--- config.mk ---
export PLATFORM = asap7
export DESIGN_NAME = cmp_pipe_signed_nway_flat
export DESIGN_NICKNAME = d
export VERILOG_FILES = /design/src/rtl/cmp_pkg.sv /design/src/rtl/cmp_pipe_signed_nway_if.sv /design/src/rtl/cmp_chunk_stage.sv /design/src/rtl/cmp_pipe_signed_nway.sv /design/src/flat_wrapper.sv
export SDC_FILE = /design/constraint.sdc
export NUM_CORES = 1
export LEC_CHECK = 0
export BUFFER_PORTS_ARGS = -buffer_cell BUFx2_ASAP7_75t_R
export CORE_MARGIN = 1
export CORE_UTILIZATION = 30
export CORNER = TC
export DETAILED_ROUTE_END_ITERATION = 6
export PLACE_DENSITY = 0.6
export SYNTH_ARGS = -nofsm -noshare
export SYNTH_HDL_FRONTEND = slang
export SYNTH_SLANG_ARGS = --single-unit
--- constraint.sdc ---
# times in ps, capacitances in fF
create_clock -name clk -period 240 [get_ports clk]
set_input_delay 24 -clock clk [delete_from_list [all_inputs] [get_ports clk]]
set_output_delay 24 -clock clk [all_outputs]
set_load 3 [all_outputs]
--- src/rtl/cmp_pkg.sv ---
// Shared types and the final operator mapping for the pipelined comparator.
package cmp_pkg;

  localparam int CMP_OP_W = 3;

  typedef enum logic [CMP_OP_W-1:0] {
    CMP_LT = 3'd0,
    CMP_LE = 3'd1,
    CMP_GT = 3'd2,
    CMP_GE = 3'd3,
    CMP_EQ = 3'd4,
    CMP_NE = 3'd5
  } cmp_op_e;

  // Returns {result, err}; illegal opcodes force result low and flag err.
  function automatic logic [1:0] cmp_map(input logic [CMP_OP_W-1:0] op, input logic lt,
                                         input logic eq);
    logic [1:0] r;
    r = 2'b01;
    case (op)
      CMP_LT:  r = {lt, 1'b0};
      CMP_LE:  r = {lt | eq, 1'b0};
      CMP_GT:  r = {~(lt | eq), 1'b0};
      CMP_GE:  r = {~lt, 1'b0};
      CMP_EQ:  r = {eq, 1'b0};
      CMP_NE:  r = {~eq, 1'b0};
      default: r = 2'b01;
    endcase
    return r;
  endfunction

endpackage

--- src/rtl/cmp_pipe_signed_nway_if.sv ---
// Input/output handshake bundle for the pipelined comparator.
interface cmp_pipe_signed_nway_if #(
  parameter int unsigned WIDTH = 32,
  parameter int unsigned TAG_W = 4
);
  logic                          in_valid;
  logic                          in_ready;
  logic [WIDTH-1:0]              in_a;
  logic [WIDTH-1:0]              in_b;
  logic [cmp_pkg::CMP_OP_W-1:0]  in_op;
  logic                          in_signed;
  logic [TAG_W-1:0]              in_tag;
  logic                          out_valid;
  logic                          out_ready;
  logic                          out_result;
  logic                          out_err;
  logic [TAG_W-1:0]              out_tag;

  modport slave (
    input  in_valid, in_a, in_b, in_op, in_signed, in_tag, out_ready,
    output in_ready, out_valid, out_result, out_err, out_tag
  );

  modport master (
    output in_valid, in_a, in_b, in_op, in_signed, in_tag, out_ready,
    input  in_ready, out_valid, out_result, out_err, out_tag
  );
endinterface

--- src/rtl/cmp_chunk_stage.sv ---
// One comparator pipeline stage: resolves the low CHUNK bits of the remaining operands
// and registers lt/eq, the still-unresolved upper bits and the sideband.
module cmp_chunk_stage
  import cmp_pkg::*;
#(
  parameter int unsigned CHUNK = 8,
  parameter int unsigned REM_W = 24,
  parameter int unsigned TAG_W = 4,
  localparam int unsigned KeepW = (REM_W > 0) ? REM_W : 1
) (
  input  logic                 clk,
  input  logic                 rst_n,
  input  logic                 i_adv,
  input  logic                 i_valid,
  input  logic [CHUNK+REM_W-1:0] i_a,
  input  logic [CHUNK+REM_W-1:0] i_b,
  input  logic                 i_lt,
  input  logic                 i_eq,
  input  logic [CMP_OP_W-1:0]  i_op,
  input  logic                 i_signed,
  input  logic [TAG_W-1:0]     i_tag,
  output logic                 o_valid,
  output logic                 o_lt,
  output logic                 o_eq,
  output logic [KeepW-1:0]     o_a_rem,
  output logic [KeepW-1:0]     o_b_rem,
  output logic [CMP_OP_W-1:0]  o_op,
  output logic                 o_signed,
  output logic [TAG_W-1:0]     o_tag
);

  logic [CHUNK-1:0] w_ca, w_cb;
  logic             w_clt, w_ceq;
  logic [KeepW-1:0] w_a_keep, w_b_keep;

  logic                r_valid, r_lt, r_eq, r_signed;
  logic [KeepW-1:0]    r_a_rem, r_b_rem;
  logic [CMP_OP_W-1:0] r_op;
  logic [TAG_W-1:0]    r_tag;

  assign w_ca  = i_a[CHUNK-1:0];
  assign w_cb  = i_b[CHUNK-1:0];
  assign w_clt = (w_ca < w_cb);
  assign w_ceq = (w_ca == w_cb);

  // The most significant stage has nothing left to carry.
  if (REM_W > 0) begin : g_rem
    assign w_a_keep = i_a[CHUNK +: KeepW];
    assign w_b_keep = i_b[CHUNK +: KeepW];
  end else begin : g_norem
    assign w_a_keep = '0;
    assign w_b_keep = '0;
  end

  always_ff @(posedge clk or negedge rst_n) begin
    if (!rst_n) begin
      r_valid  <= 1'b0;
      r_lt     <= 1'b0;
      r_eq     <= 1'b0;
      r_a_rem  <= '0;
      r_b_rem  <= '0;
      r_op     <= '0;
      r_signed <= 1'b0;
      r_tag    <= '0;
    end else if (i_adv) begin
      r_valid  <= i_valid;
      r_lt     <= w_clt | (w_ceq & i_lt);
      r_eq     <= w_ceq & i_eq;
      r_a_rem  <= w_a_keep;
      r_b_rem  <= w_b_keep;
      r_op     <= i_op;
      r_signed <= i_signed;
      r_tag    <= i_tag;
    end
  end

  assign o_valid  = r_valid;
  assign o_lt     = r_lt;
  assign o_eq     = r_eq;
  assign o_a_rem  = r_a_rem;
  assign o_b_rem  = r_b_rem;
  assign o_op     = r_op;
  assign o_signed = r_signed;
  assign o_tag    = r_tag;

endmodule

--- src/rtl/cmp_pipe_signed_nway.sv ---
// Pipelined signed/unsigned magnitude comparator, CHUNK bits per stage LSB first,
// with a single global advance shared by every stage.
module cmp_pipe_signed_nway
  import cmp_pkg::*;
#(
  parameter int unsigned WIDTH = 32,
  parameter int unsigned CHUNK = 8,
  parameter int unsigned TAG_W = 4
) (
  input logic                   clk,
  input logic                   rst_n,
  cmp_pipe_signed_nway_if.slave bus
);

  localparam int unsigned NSTAGES = WIDTH / CHUNK;

  logic                               w_adv;
  logic [NSTAGES:0]                   w_valid, w_lt, w_eq, w_signed;
  logic [NSTAGES:0][CMP_OP_W-1:0]     w_op;
  logic [NSTAGES:0][TAG_W-1:0]        w_tag;
  logic [NSTAGES-1:0][WIDTH-1:0]      w_a, w_b;
  logic [1:0]                         w_map;

  assign w_adv        = !bus.out_valid || bus.out_ready;
  assign bus.in_ready = w_adv;

  // Flipping the MSB turns a two's-complement compare into an unsigned one.
  assign w_a[0] = bus.in_signed ? {~bus.in_a[WIDTH-1], bus.in_a[WIDTH-2:0]} : bus.in_a;
  assign w_b[0] = bus.in_signed ? {~bus.in_b[WIDTH-1], bus.in_b[WIDTH-2:0]} : bus.in_b;

  assign w_valid[0]  = bus.in_valid;
  assign w_lt[0]     = 1'b0;
  assign w_eq[0]     = 1'b1;
  assign w_op[0]     = bus.in_op;
  assign w_signed[0] = bus.in_signed;
  assign w_tag[0]    = bus.in_tag;

  for (genvar k = 0; k < NSTAGES; k++) begin : g_stage
    localparam int unsigned InW   = WIDTH - k * CHUNK;
    localparam int unsigned RemW  = InW - CHUNK;
    localparam int unsigned KeepW = (RemW > 0) ? RemW : 1;

    logic [KeepW-1:0] w_a_rem, w_b_rem;

    cmp_chunk_stage #(
      .CHUNK(CHUNK),
      .REM_W(RemW),
      .TAG_W(TAG_W)
    ) u_stage (
      .clk      (clk),
      .rst_n    (rst_n),
      .i_adv    (w_adv),
      .i_valid  (w_valid[k]),
      .i_a      (w_a[k][InW-1:0]),
      .i_b      (w_b[k][InW-1:0]),
      .i_lt     (w_lt[k]),
      .i_eq     (w_eq[k]),
      .i_op     (w_op[k]),
      .i_signed (w_signed[k]),
      .i_tag    (w_tag[k]),
      .o_valid  (w_valid[k+1]),
      .o_lt     (w_lt[k+1]),
      .o_eq     (w_eq[k+1]),
      .o_a_rem  (w_a_rem),
      .o_b_rem  (w_b_rem),
      .o_op     (w_op[k+1]),
      .o_signed (w_signed[k+1]),
      .o_tag    (w_tag[k+1])
    );

    if (k < NSTAGES - 1) begin : g_fwd
      assign w_a[k+1] = {{(WIDTH - RemW){1'b0}}, w_a_rem};
      assign w_b[k+1] = {{(WIDTH - RemW){1'b0}}, w_b_rem};
    end else begin : g_last
      logic unused_rem;
      assign unused_rem = ^{w_a_rem, w_b_rem};
    end

    if (k > 0) begin : g_pad
      logic unused_pad;
      assign unused_pad = ^{w_a[k][WIDTH-1:InW], w_b[k][WIDTH-1:InW]};
    end
  end

  logic unused_signed;
  assign unused_signed = w_signed[NSTAGES];

  always_comb begin
    w_map          = cmp_map(w_op[NSTAGES], w_lt[NSTAGES], w_eq[NSTAGES]);
    bus.out_valid  = w_valid[NSTAGES];
    bus.out_result = w_map[1];
    bus.out_err    = w_map[0];
    bus.out_tag    = w_tag[NSTAGES];
  end

endmodule
--- src/flat_wrapper.sv ---
// flat-port wrapper written by rule: the top's interface ports become plain ports
module cmp_pipe_signed_nway_flat import cmp_pkg::*;
#(
  parameter int unsigned WIDTH = 32,
  parameter int unsigned CHUNK = 8,
  parameter int unsigned TAG_W = 4
)
  (clk, rst_n, bus_in_valid, bus_in_a, bus_in_b, bus_in_op, bus_in_signed, bus_in_tag, bus_out_ready, bus_in_ready, bus_out_valid, bus_out_result, bus_out_err, bus_out_tag);
  cmp_pipe_signed_nway_if #(.WIDTH(WIDTH), .TAG_W(TAG_W)) bus_i ();
  input logic clk;
  input logic rst_n;
  input wire logic [$bits(bus_i.in_valid)-1:0] bus_in_valid;
  input wire logic [$bits(bus_i.in_a)-1:0] bus_in_a;
  input wire logic [$bits(bus_i.in_b)-1:0] bus_in_b;
  input wire logic [$bits(bus_i.in_op)-1:0] bus_in_op;
  input wire logic [$bits(bus_i.in_signed)-1:0] bus_in_signed;
  input wire logic [$bits(bus_i.in_tag)-1:0] bus_in_tag;
  input wire logic [$bits(bus_i.out_ready)-1:0] bus_out_ready;
  output wire logic [$bits(bus_i.in_ready)-1:0] bus_in_ready;
  output wire logic [$bits(bus_i.out_valid)-1:0] bus_out_valid;
  output wire logic [$bits(bus_i.out_result)-1:0] bus_out_result;
  output wire logic [$bits(bus_i.out_err)-1:0] bus_out_err;
  output wire logic [$bits(bus_i.out_tag)-1:0] bus_out_tag;
  assign bus_i.in_valid = bus_in_valid;
  assign bus_i.in_a = bus_in_a;
  assign bus_i.in_b = bus_in_b;
  assign bus_i.in_op = bus_in_op;
  assign bus_i.in_signed = bus_in_signed;
  assign bus_i.in_tag = bus_in_tag;
  assign bus_i.out_ready = bus_out_ready;
  assign bus_in_ready = bus_i.in_ready;
  assign bus_out_valid = bus_i.out_valid;
  assign bus_out_result = bus_i.out_result;
  assign bus_out_err = bus_i.out_err;
  assign bus_out_tag = bus_i.out_tag;
  cmp_pipe_signed_nway #(.WIDTH(WIDTH), .CHUNK(CHUNK), .TAG_W(TAG_W)) u_core (.clk(clk), .rst_n(rst_n), .bus(bus_i));
endmodule
==> impl_metrics.csv, run 1 <==
group,metric,value,unit
logic_synthesis,synth_comb_area_leader,"compound AO/OA/AOI/OAI gates",
global_routing,m3_usage,0.122,
logic_synthesis,ys.flop_type,"DFFASRHQNx1",
logic_synthesis,async_reset_ff_frac,1.00,
logic_synthesis,syn_area_per_cell,0.162,um2
job,cap_violations,0,
detailed_routing,firstDrtPassIters,4,
cells_and_area,seq_area,51.6,um2
placed_design,gp_congestion,0.527,
detailed_routing,routedWlPerCell,1.56,um
timing,worst_pin_slew,116,ps
floorplan,die_h,19.7,um
logic_synthesis,yosys-top-cells-area,"DFFASRHQNx1 55%, AO21x1 5.8%, AOI21x1 5.7%, AND2x2 5.7%, NOR2x1 4.5%",
cells_and_area,layout.nets,1103,
detailed_routing,drt-total-wl,1830,um
placed_design,hpwl,1150,um
timing,finalClockSkew,5.12,ps
placed_design,portBuffers,83,
floorplan,die_w,19.7,um
global_routing,overflow,0,
logic_synthesis,ys_ff_latch,136,
worst_setup_path,crit_path_end_kind,"output port",
logic_synthesis,synth-adder-area-share,0.00978,
detailed_routing,detail-route-antenna-nets,0,
logic_synthesis,synth_common_cells,"136 x DFFASRHQNx1, 62 x AO21x1, 61 x AND2x2",
logic_synthesis,synth.distinct_cells,32,
logic_synthesis,synth_compound_area_frac,0.197,
timing,hold_viol_final,0,
power,vdd_ir_drop_max,0.00596,V
floorplan,core,310,um2
global_routing,grt_max_degree,63,
logic_synthesis,yosysWarnings,1,
detailed_routing,viasPerCell,5.69,
logic_synthesis,seq_area_frac_synth,0.549,
placed_design,place_area,111,um2
run_status,violations,"setup timing",
worst_setup_path,critPathKind,"flop to output port",
detailed_routing,via_count,6653,
global_routing,grtUsagem2,0.123,
power,leakagePower,92.0,nW
global_routing,grt_use_m4,0.0218,
run_status,outcome,"complete, but fails checks",
worst_setup_path,cp_max_fo,3,
floorplan,start_util,0.303,
timing,final_max_slew_viol_count,0,
global_routing,grt_usage,0.0589,
power,power,3.08,mW
logic_synthesis,synth.most_common_cell,"DFFASRHQNx1",
timing,max_slew_margin,0.639,
logic_synthesis,synthXorXnorAreaFrac,0.0421,
cells_and_area,final_cell_area,133,um2
clocking,clock_latency,85,ps
detailed_routing,drtIter0Drc,125,
cells_and_area,nFillCells,1521,
timing,fin_ws,-47.4,ps
cells_and_area,drive_gt1_frac,0.469,
worst_setup_path,cp_data_required_time,216,ps
logic_synthesis,syn-cell-area,93.9,um2
timing,fmax,3.48,GHz
timing,period_share,1.20,
timing,min_period,287,ps
cells_and_area,multi_input_area,38.0,um2
cells_and_area,syn2layout_area_growth,41.9,%
cells_and_area,diodes,0,
worst_setup_path,start_kind,"flop",
global_routing,first_global_vias,6549,
timing,rsz0062_at_grt,"yes",
cells_and_area,postLayoutCoreUtil,0.430,
logic_synthesis,syn_inst,579,
clocking,cts_buffers,17,
clocking,clk_pin_slew,16,ps
clocking,htreeDepth,4,
global_routing,grt_pass1_wl,2970,um
floorplan,row_count,65,
hold_path,hold_class,"input pin to flop",
clocking,cts_buffer_depth,2,
floorplan,die_area,388,um2
global_routing,busiest_layer,"M2",
worst_setup_path,arrival,263,ps
timing,setup_viol,2,
power,powerDensity,23100,mW/mm2
clocking,cts_sinks,136,
floorplan,pin_count,84,
logic_synthesis,yosys.area.top_type_share,0.549,
clocking,root_buffer,"BUFx4",
logic_synthesis,yosysTopAreaCell,"DFFASRHQNx1",
detailed_routing,drc,0,
clocking,cts_tree,"built",
logic_synthesis,synth-simple-area-share,0.155,
## critical path, cell delays in order (launching register included)
cell,delay [ps]
DFFASRHQNx1,66
INVx1,15
OA211x2,32
AO21x1,23
AO21x1,20
BUFx3,21
## cell families (layout without fill, tap and decap cells)
group	Yosys count	in the layout
AOI/OAI and AO/OA	172	172
buffers and inverters	75	401
and+or+nand+nor	164	164
other	1	136
adders and majority gates	7	7
xor gates and xnor gates	24	24
DFF	136	136
## power breakdown
group / switching (mW) / leakage [nW] / internal, mW
combinational: 0.527 / 60.2 / 0.679
clock: 0.279 / 7.41 / 0.395
sequential: 0.198 / 24.4 / 0.998
## area by class of cell
class	count	area share
Tie cell	136	0.0447
Sequential cell	136	0.387
Clock buffer	24	0.0336
Timing Repair inverter	1	0.00109
Clock inverter	8	0.00536
Multi-Input combinational cell	367	0.286
Inverter	46	0.0159
Tap cell	130	0.0285
Timing Repair Buffer	322	0.198
## timing repair
action                                 CTS  global route
hold buffers                           183             1
pin swaps                                2             9
resized for setup                        9            20
cloned                                   1             4
setup endpoints to repair                2            42
setup buffers                            8            15
endpoints found under the hold margin   89             2
## flip-flops by register name, summed over array words and instances, names as in the netlist
name	count
u_core.g_stage.u_stage.o_eq	4
u_core.g_stage.u_stage.o_op	12
u_core.g_stage.u_stage.o_a_rem	48
u_core.g_stage.u_stage.o_b_rem	48
u_core.g_stage.u_stage.o_valid	4
u_core.g_stage.u_stage.o_tag	16
u_core.g_stage.u_stage.o_lt	4
## path summary, 6_finish.rpt
| kind | startpoint | end | slack, ps | cells past startpoint |
|---|---|---|---|---|
| min | bus_in_b[0] | u_core.g_stage[0].u_stage.o_eq | 3 | 5 |
| max reg2reg | u_core.g_stage[1].u_stage.o_b_rem[7] | u_core.g_stage[2].u_stage.o_eq | 4 | 5 |
| max | u_core.g_stage[3].u_stage.o_op[0] | bus_out_result | -47 | 5 |
| min in group asynchronous | rst_n | u_core.g_stage[0].u_stage.o_a_rem[20] | 17 | 5 |
| min reg2reg | u_core.g_stage[1].u_stage.o_op[2] | u_core.g_stage[2].u_stage.o_op[2] | 53 | 1 |
| max in group asynchronous | rst_n | u_core.g_stage[1].u_stage.o_op[0] | 167 | 5 |
## layer usage
metal	wire, um	up-vias
M7	0	-
M6	0	0
M4	128	69
M5	69	0
M3	926	242
M1	-	2649
M2	702	3693
## per-stage QoR
step	setup WS [ps]	setup TNS, ps	hold WS (ps)	std cells
after floorplan	3.64	0	2.84	714
after global placement	1.15	0	43.0	926
after detailed placement	0.0894	0	43.7	926
after CTS	-48.9	-75.7	0.986	1150
after global routing	-60.7	-97.6	-0.719	1170
final	-47.4	-65.6	2.70	1170
## cells in the final DEF (no fill, tap or decap), drive strengths merged, types with 4 or more instances in the layout
| cell type | n |
|---|---|
| OR4 | 4 |
| OAI22 | 5 |
| OR3 | 4 |
| AOI21 | 46 |
| MAJ | 7 |
| INV | 55 |
| TIEHI | 136 |
| XNOR2 | 13 |
| BUF | 346 |
| NOR2 | 49 |
| AND2 | 61 |
| DFFASRHQN | 136 |
| OAI21 | 7 |
| AND4 | 4 |
| NAND2 | 37 |
| OA21 | 33 |
| XOR2 | 11 |
| AO21 | 62 |
| AO22 | 6 |
No activity file was read; power rests on OpenSTA's default activity.
==> inputs of run 2 (changes only) <==
- CORE_MARGIN: 1 -> 2
- SETUP_SLACK_MARGIN: not set -> 40.0
- TNS_END_PERCENT: not set -> 50
==> run 2 against run 1 <==
  * The flow still finishes with violations (setup timing)
  * Fmax fell by 1.9%
  * Sequential share of layout area fell by 3.9 points
  * Die area rose by 21%
  * Critical endpoint unchanged
  * Power rose by 12%
  * Register-to-register slack got worse by 34 ps
==> impl_metrics.csv, run 2 (synthesized netlist as in run 1, its figures left out) <==
group,metric,value,unit
run_status,outcome,"complete, but fails checks",
run_status,violations,"setup timing",
hold_path,hp-start,"bus_in_a[4]",
cells_and_area,fin_cells,1214,
floorplan,core,304,um2
detailed_routing,via_count,7195,
floorplan,start_util,0.309,
timing,final_max_slew_viol_count,0,
cells_and_area,final_common_cell,"BUFx2",
detailed_routing,dr_wl_m4,174,um
detailed_routing,wl_m2,858,um
worst_setup_path,rr_worst_depth,9,
detailed_routing,drt-total-wl,2230,um
global_routing,grt_max_degree,34,
hold_path,min_path_cells,5,
placed_design,portBuffers,83,
hold_path,min_to,"u_core.g_stage[0].u_stage.o_lt",
global_routing,grt_pass1_wl,3480,um
power,vdd_ir_drop_max,0.00831,V
cells_and_area,layout.nets,1149,
floorplan,die_w,21.7,um
cells_and_area,diodes,0,
power,powerDensity,23300,mW/mm2
clocking,clock_latency,86,ps
timing,finalClockSkew,6.79,ps
worst_setup_path,critPathKind,"flop to output port",
detailed_routing,detail-route-antenna-nets,0,
timing,max_slew_margin,0.517,
worst_setup_path,critical_path.cell_chain,"OA211x2 > AO21x1 > AO21x1 > BUFx3",
timing,rsz0062_at_grt,"yes",
timing,hold_viol_final,0,
placed_design,dp_cells,925,
cells_and_area,postLayoutCoreUtil,0.487,
global_routing,grt_usage,0.0569,
worst_setup_path,crit_family,"compound AO/OA/AOI/OAI gates",
clocking,clk_pin_slew,17,ps
worst_setup_path,cp_max_fo,3,
clocking,htreeDepth,4,
floorplan,row_count,64,
clocking,cts_buffer_depth,2,
detailed_routing,firstDrtPassIters,2,
detailed_routing,viasPerCell,5.93,
worst_setup_path,rrSetupSlack,-30,ps
worst_setup_path,cp_data_required_time,216,ps
worst_setup_path,timing.rr.start,"u_core.g_stage[3].u_stage.o_valid",
timing,fin_ws,-53.0,ps
global_routing,overflow,0,
global_routing,first_global_vias,6678,
job,cap_violations,0,
detailed_routing,m3_length,1140,um
floorplan,pin_count,84,
worst_setup_path,arrival,269,ps
detailed_routing,drc,0,
timing,setup_viol,124,
timing,worst_pin_slew,154,ps
detailed_routing,routedWlPerCell,1.84,um
worst_setup_path,critPathSlowestCell,"DFFASRHQNx1",
cells_and_area,nFillCells,1420,
worst_setup_path,r2r-end,"u_core.g_stage[1].u_stage.o_a_rem[4]",
timing,fmax,3.41,GHz
cells_and_area,syn2layout_area_growth,57.9,%
worst_setup_path,cp_num_buf_inv,1,
cells_and_area,drive_gt1_frac,0.541,
floorplan,die_area,470,um2
worst_setup_path,crit_path_end_kind,"output port",
timing,min_period,293,ps
detailed_routing,drtIter0Drc,99,
clocking,root_buffer,"BUFx4",
clocking,cts_sinks,136,
clocking,cts_tree,"built",
power,leakagePower,114,nW
worst_setup_path,start_kind,"flop",
placed_design,gp_congestion,0.526,
worst_setup_path,cpPeakStageDelay,71,ps
hold_path,hold_class,"input pin to flop",
timing,period_share,1.22,
worst_setup_path,cpMostUsedCell,"AO21x1",
floorplan,die_h,21.7,um
placed_design,hpwl,1260,um
clocking,cts_buffers,17,
cells_and_area,layout_common_cells,"259 x BUFx2, 136 x DFFASRHQNx1, 136 x TIEHIx1",
[run 2: stage by stage]
step	total power, mW	setup WS [ps]	setup TNS (ps)	hold slack, ps	area [um2]
2_1_floorplan	2.15	7.07	0	2.84	102
3_3_place_gp	2.31	7.21	0	47.4	112
3_5_place_dp	2.32	4.42	0	48.1	112
4_1_cts	3.34	-56.5	-135	0.487	142
5_1_grt	3.57	-65.8	-2475	1.24	148
6_report	3.46	-53.0	-1654	3.43	148
[run 2: how the worst max path moves through the flow]
stage / from / cells after the start / to / slack (ps)
global route: u_core.g_stage[3].u_stage.o_op[0] / 5 / bus_out_result / -66
finish: u_core.g_stage[3].u_stage.o_lt / 4 / bus_out_result / -53
global placement: u_core.g_stage[1].u_stage.o_b_rem[5] / 5 / u_core.g_stage[2].u_stage.o_eq / 7
CTS: u_core.g_stage[3].u_stage.o_op[0] / 5 / bus_out_result / -57
floorplan: u_core.g_stage[2].u_stage.o_a_rem[3] / 6 / u_core.g_stage[3].u_stage.o_eq / 7
detailed placement: u_core.g_stage[1].u_stage.o_b_rem[5] / 5 / u_core.g_stage[2].u_stage.o_eq / 4
[run 2: worst register-to-register path: cells and delay by family, from the launching register on]
| kind | cells | stage delay [ps] |
|---|---|---|
| AO/OA/AOI/OAI | 1 | 23 |
| buffers and inverters | 6 | 119 |
| flip-flops | 1 | 70 |
| AND/OR/NAND/NOR | 2 | 38 |
[run 2: timing repair]
item | 4_1_cts | 5_1_grt
gates cloned | 29 | 6
hold buffers | 180 | 5
hold endpoints to repair | 91 | 23
setup buffers | 20 | 17
gates resized for setup | 123 | 68
pin swaps | 27 | 19
endpoints found under the setup margin | 138 | 144
[run 2: report_power, final]
part	internal, mW	leakage [nW]	switching, mW
Sequential	0.997	24.4	0.230
Combinational	0.940	83.0	0.637
Clock	0.340	7.05	0.313
Total	2.28	114	1.18
[run 2: area by class of cell]
type | instances | area (um2) | area share
sequential | 136 | 51.6 | 0.348
tap | 128 | 3.73 | 0.0252
clock inverter | 14 | 1.63 | 0.0110
timing repair buffer | 369 | 38.0 | 0.256
tie | 136 | 5.95 | 0.0401
clock buffer | 18 | 3.54 | 0.0239
inverter | 46 | 2.11 | 0.0143
multi-input combinational | 367 | 41.7 | 0.281
[run 2: layer usage]
layer	track usage	vias up	share of wire
M7	0	-	0
M6	0	0	0
M5	0.0152	2	0.028
M4	0.0225	63	0.078
M3	0.116	328	0.51
M2	0.123	4058	0.38
M1	-	2744	-
==> inputs of run 3 (changes only) <==
==> constraint.sdc (replaced) <==
# times in ps, capacitances in fF
create_clock -name clk -period 240 [get_ports clk]
set_input_delay 12 -clock clk [delete_from_list [all_inputs] [get_ports clk]]
set_output_delay 12 -clock clk [all_outputs]
set_load 3 [all_outputs]
==> run 3 against run 2 <==
  * Register-to-register slack improved by 18 ps
  * The run still ends with setup timing unresolved
  * Routed wire length increased by 1.5%
  * Global-route usage decreased by 0.15 points
  * Combinational power about the same
  * Count of clock-buffer cells in the layout unchanged
  * Setup slack improved by 12 ps
  * Fmax increased by 4.4%
  * First-iteration DRC count increased by 56%
  * Design area increased by 3.5%
  * Largest power group unchanged
  * Clock power about the same
  * Critical path depth increased by 1
==> impl_metrics.csv, run 3 (synthesized netlist as in run 1, its figures left out) <==
group,metric,value,unit
detailed_routing,detail-route-antenna-nets,0,
placed_design,gp_congestion,0.527,
cells_and_area,layout.nets,1210,
worst_setup_path,rr_worst_depth,8,
clocking,clock_latency,88,ps
cells_and_area,final_cell_area,153,um2
clocking,htreeDepth,4,
timing,hold_viol_final,0,
cells_and_area,multi_input_area,44.7,um2
timing,finalClockSkew,9.18,ps
placed_design,place_area,112,um2
placed_design,pre_cts_slack,5.92,ps
run_status,violations,"setup timing",
worst_setup_path,rrSetupSlack,-12,ps
power,powerDensity,22800,mW/mm2
timing,setup_viol,50,
detailed_routing,via_count,7476,
floorplan,start_util,0.309,
global_routing,first_global_vias,6773,
worst_setup_path,arrival,269,ps
cells_and_area,drive_gt1_frac,0.571,
hold_path,min_path_cells,6,
floorplan,die_area,470,um2
floorplan,die_w,21.7,um
detailed_routing,firstDrtPassIters,4,
worst_setup_path,start_kind,"flop",
cells_and_area,layout_common_cells,"323 x BUFx2, 136 x DFFASRHQNx1, 136 x TIEHIx1",
cells_and_area,fin_cells,1275,
detailed_routing,drt-total-wl,2270,um
hold_path,min_to,"u_core.g_stage[0].u_stage.o_eq",
clocking,cts_sinks,136,
clocking,cts_tree,"built",
detailed_routing,routedWlPerCell,1.78,um
run_status,outcome,"complete, but fails checks",
global_routing,grt_pass1_wl,3430,um
global_routing,grt_max_degree,73,
placed_design,hpwl,1240,um
global_routing,overflow,0,
floorplan,die_h,21.7,um
detailed_routing,viasPerCell,5.86,
timing,holdWs,4.46,ps
worst_setup_path,crit_path_end_kind,"output port",
floorplan,pin_count,84,
global_routing,grt_usage,0.0554,
timing,rsz0062_at_grt,"yes",
detailed_routing,drc,0,
timing,fin_ws,-40.6,ps
power,leakagePower,118,nW
timing,min_period,281,ps
cells_and_area,final_common_cell,"BUFx2",
hold_path,hp-start,"bus_in_b[2]",
worst_setup_path,r2r-end,"u_core.g_stage[0].u_stage.o_a_rem[3]",
worst_setup_path,timing.rr.start,"u_core.g_stage[3].u_stage.o_valid",
floorplan,row_count,64,
timing,period_share,1.17,
detailed_routing,drtIter0Drc,154,
power,vdd_ir_drop_max,0.00737,V
timing,max_slew_margin,0.523,
cells_and_area,nFillCells,1405,
clocking,cts_buffer_depth,2,
placed_design,portBuffers,83,
worst_setup_path,cp_max_fo,3,
timing,final_max_slew_viol_count,0,
worst_setup_path,critPathKind,"flop to output port",
power,power,3.50,mW
placed_design,dp_cells,923,
hold_path,hold_class,"input pin to flop",
worst_setup_path,cp_data_required_time,228,ps
clocking,root_buffer,"BUFx4",
cells_and_area,diodes,0,
timing,fmax,3.56,GHz
cells_and_area,syn2layout_area_growth,63.4,%
cells_and_area,seq_area,51.6,um2
clocking,cts_buffers,17,
floorplan,core,304,um2
job,cap_violations,0,
clocking,clk_pin_slew,16,ps
timing,worst_pin_slew,153,ps
## run 3: changes by cell type in the layout (fill, tap and decap cells not counted), sizes merged
cell     change
BUF         +59
CKINVDC      +2
## run 3: how the worst max path moves through the flow
stage                                                     from                        endpoint
final                        u_core.g_stage[3].u_stage.o_op[0]                  bus_out_result
after global routing         u_core.g_stage[3].u_stage.o_op[0]                  bus_out_result
after detailed placement  u_core.g_stage[1].u_stage.o_a_rem[2]  u_core.g_stage[2].u_stage.o_eq
after global placement    u_core.g_stage[1].u_stage.o_a_rem[3]  u_core.g_stage[2].u_stage.o_eq
after CTS                    u_core.g_stage[3].u_stage.o_op[0]                  bus_out_result
after floorplan           u_core.g_stage[2].u_stage.o_a_rem[3]  u_core.g_stage[3].u_stage.o_eq
## run 3: area by class of cell
class,instances,area share
Sequential cell,136,0.336
Multi-Input combinational cell,367,0.291
Timing Repair Buffer,428,0.258
Tie cell,136,0.0388
Tap cell,128,0.0243
Clock buffer,18,0.0231
Inverter,46,0.0138
Clock inverter,14,0.0133
Timing Repair inverter,2,0.00105
## run 3: report_power, final
part	internal [mW]	leakage [nW]	switching, mW	total (mW)
combinational	0.945	86.9	0.656	1.60
sequential	0.997	24.4	0.247	1.24
clock	0.339	7.01	0.312	0.651
## run 3: layer usage
layer,share of wire,vias up,wire (um),GRT usage
M4,0.084,62,191,0.0217
M6,0.0013,0,3,0
M3,0.52,339,1170,0.114
M7,0,-,0,0
M5,0.029,2,65,0.0147
M1,-,2864,-,-
M2,0.37,4209,837,0.120
## run 3: timing repair
item                       4_1_cts  5_1_grt
hold endpoints to repair       196       25
pin swaps                       14       18
setup endpoints to repair      137      143
gates resized for setup        159       42
gates cloned                    18        8
setup buffers                   16       30
hold buffers                   199       49
## run 3: stage by stage
| stage | util | setup TNS [ps] |
|---|---|---|
| final | 0.504 | -413 |
| after global routing | 0.504 | -788 |
| after CTS | 0.475 | -111 |
| after detailed placement | 0.368 | 0 |
| after global placement | 0.368 | 0 |
| after floorplan | - | 0 |
## run 3: worst max-delay path: stages (launching register included)
cell and delay [ps]:
DFFASRHQNx1 66, INVx1 17, OA211x2 33, AO21x1 22, AO21x1 23, BUFx3 23
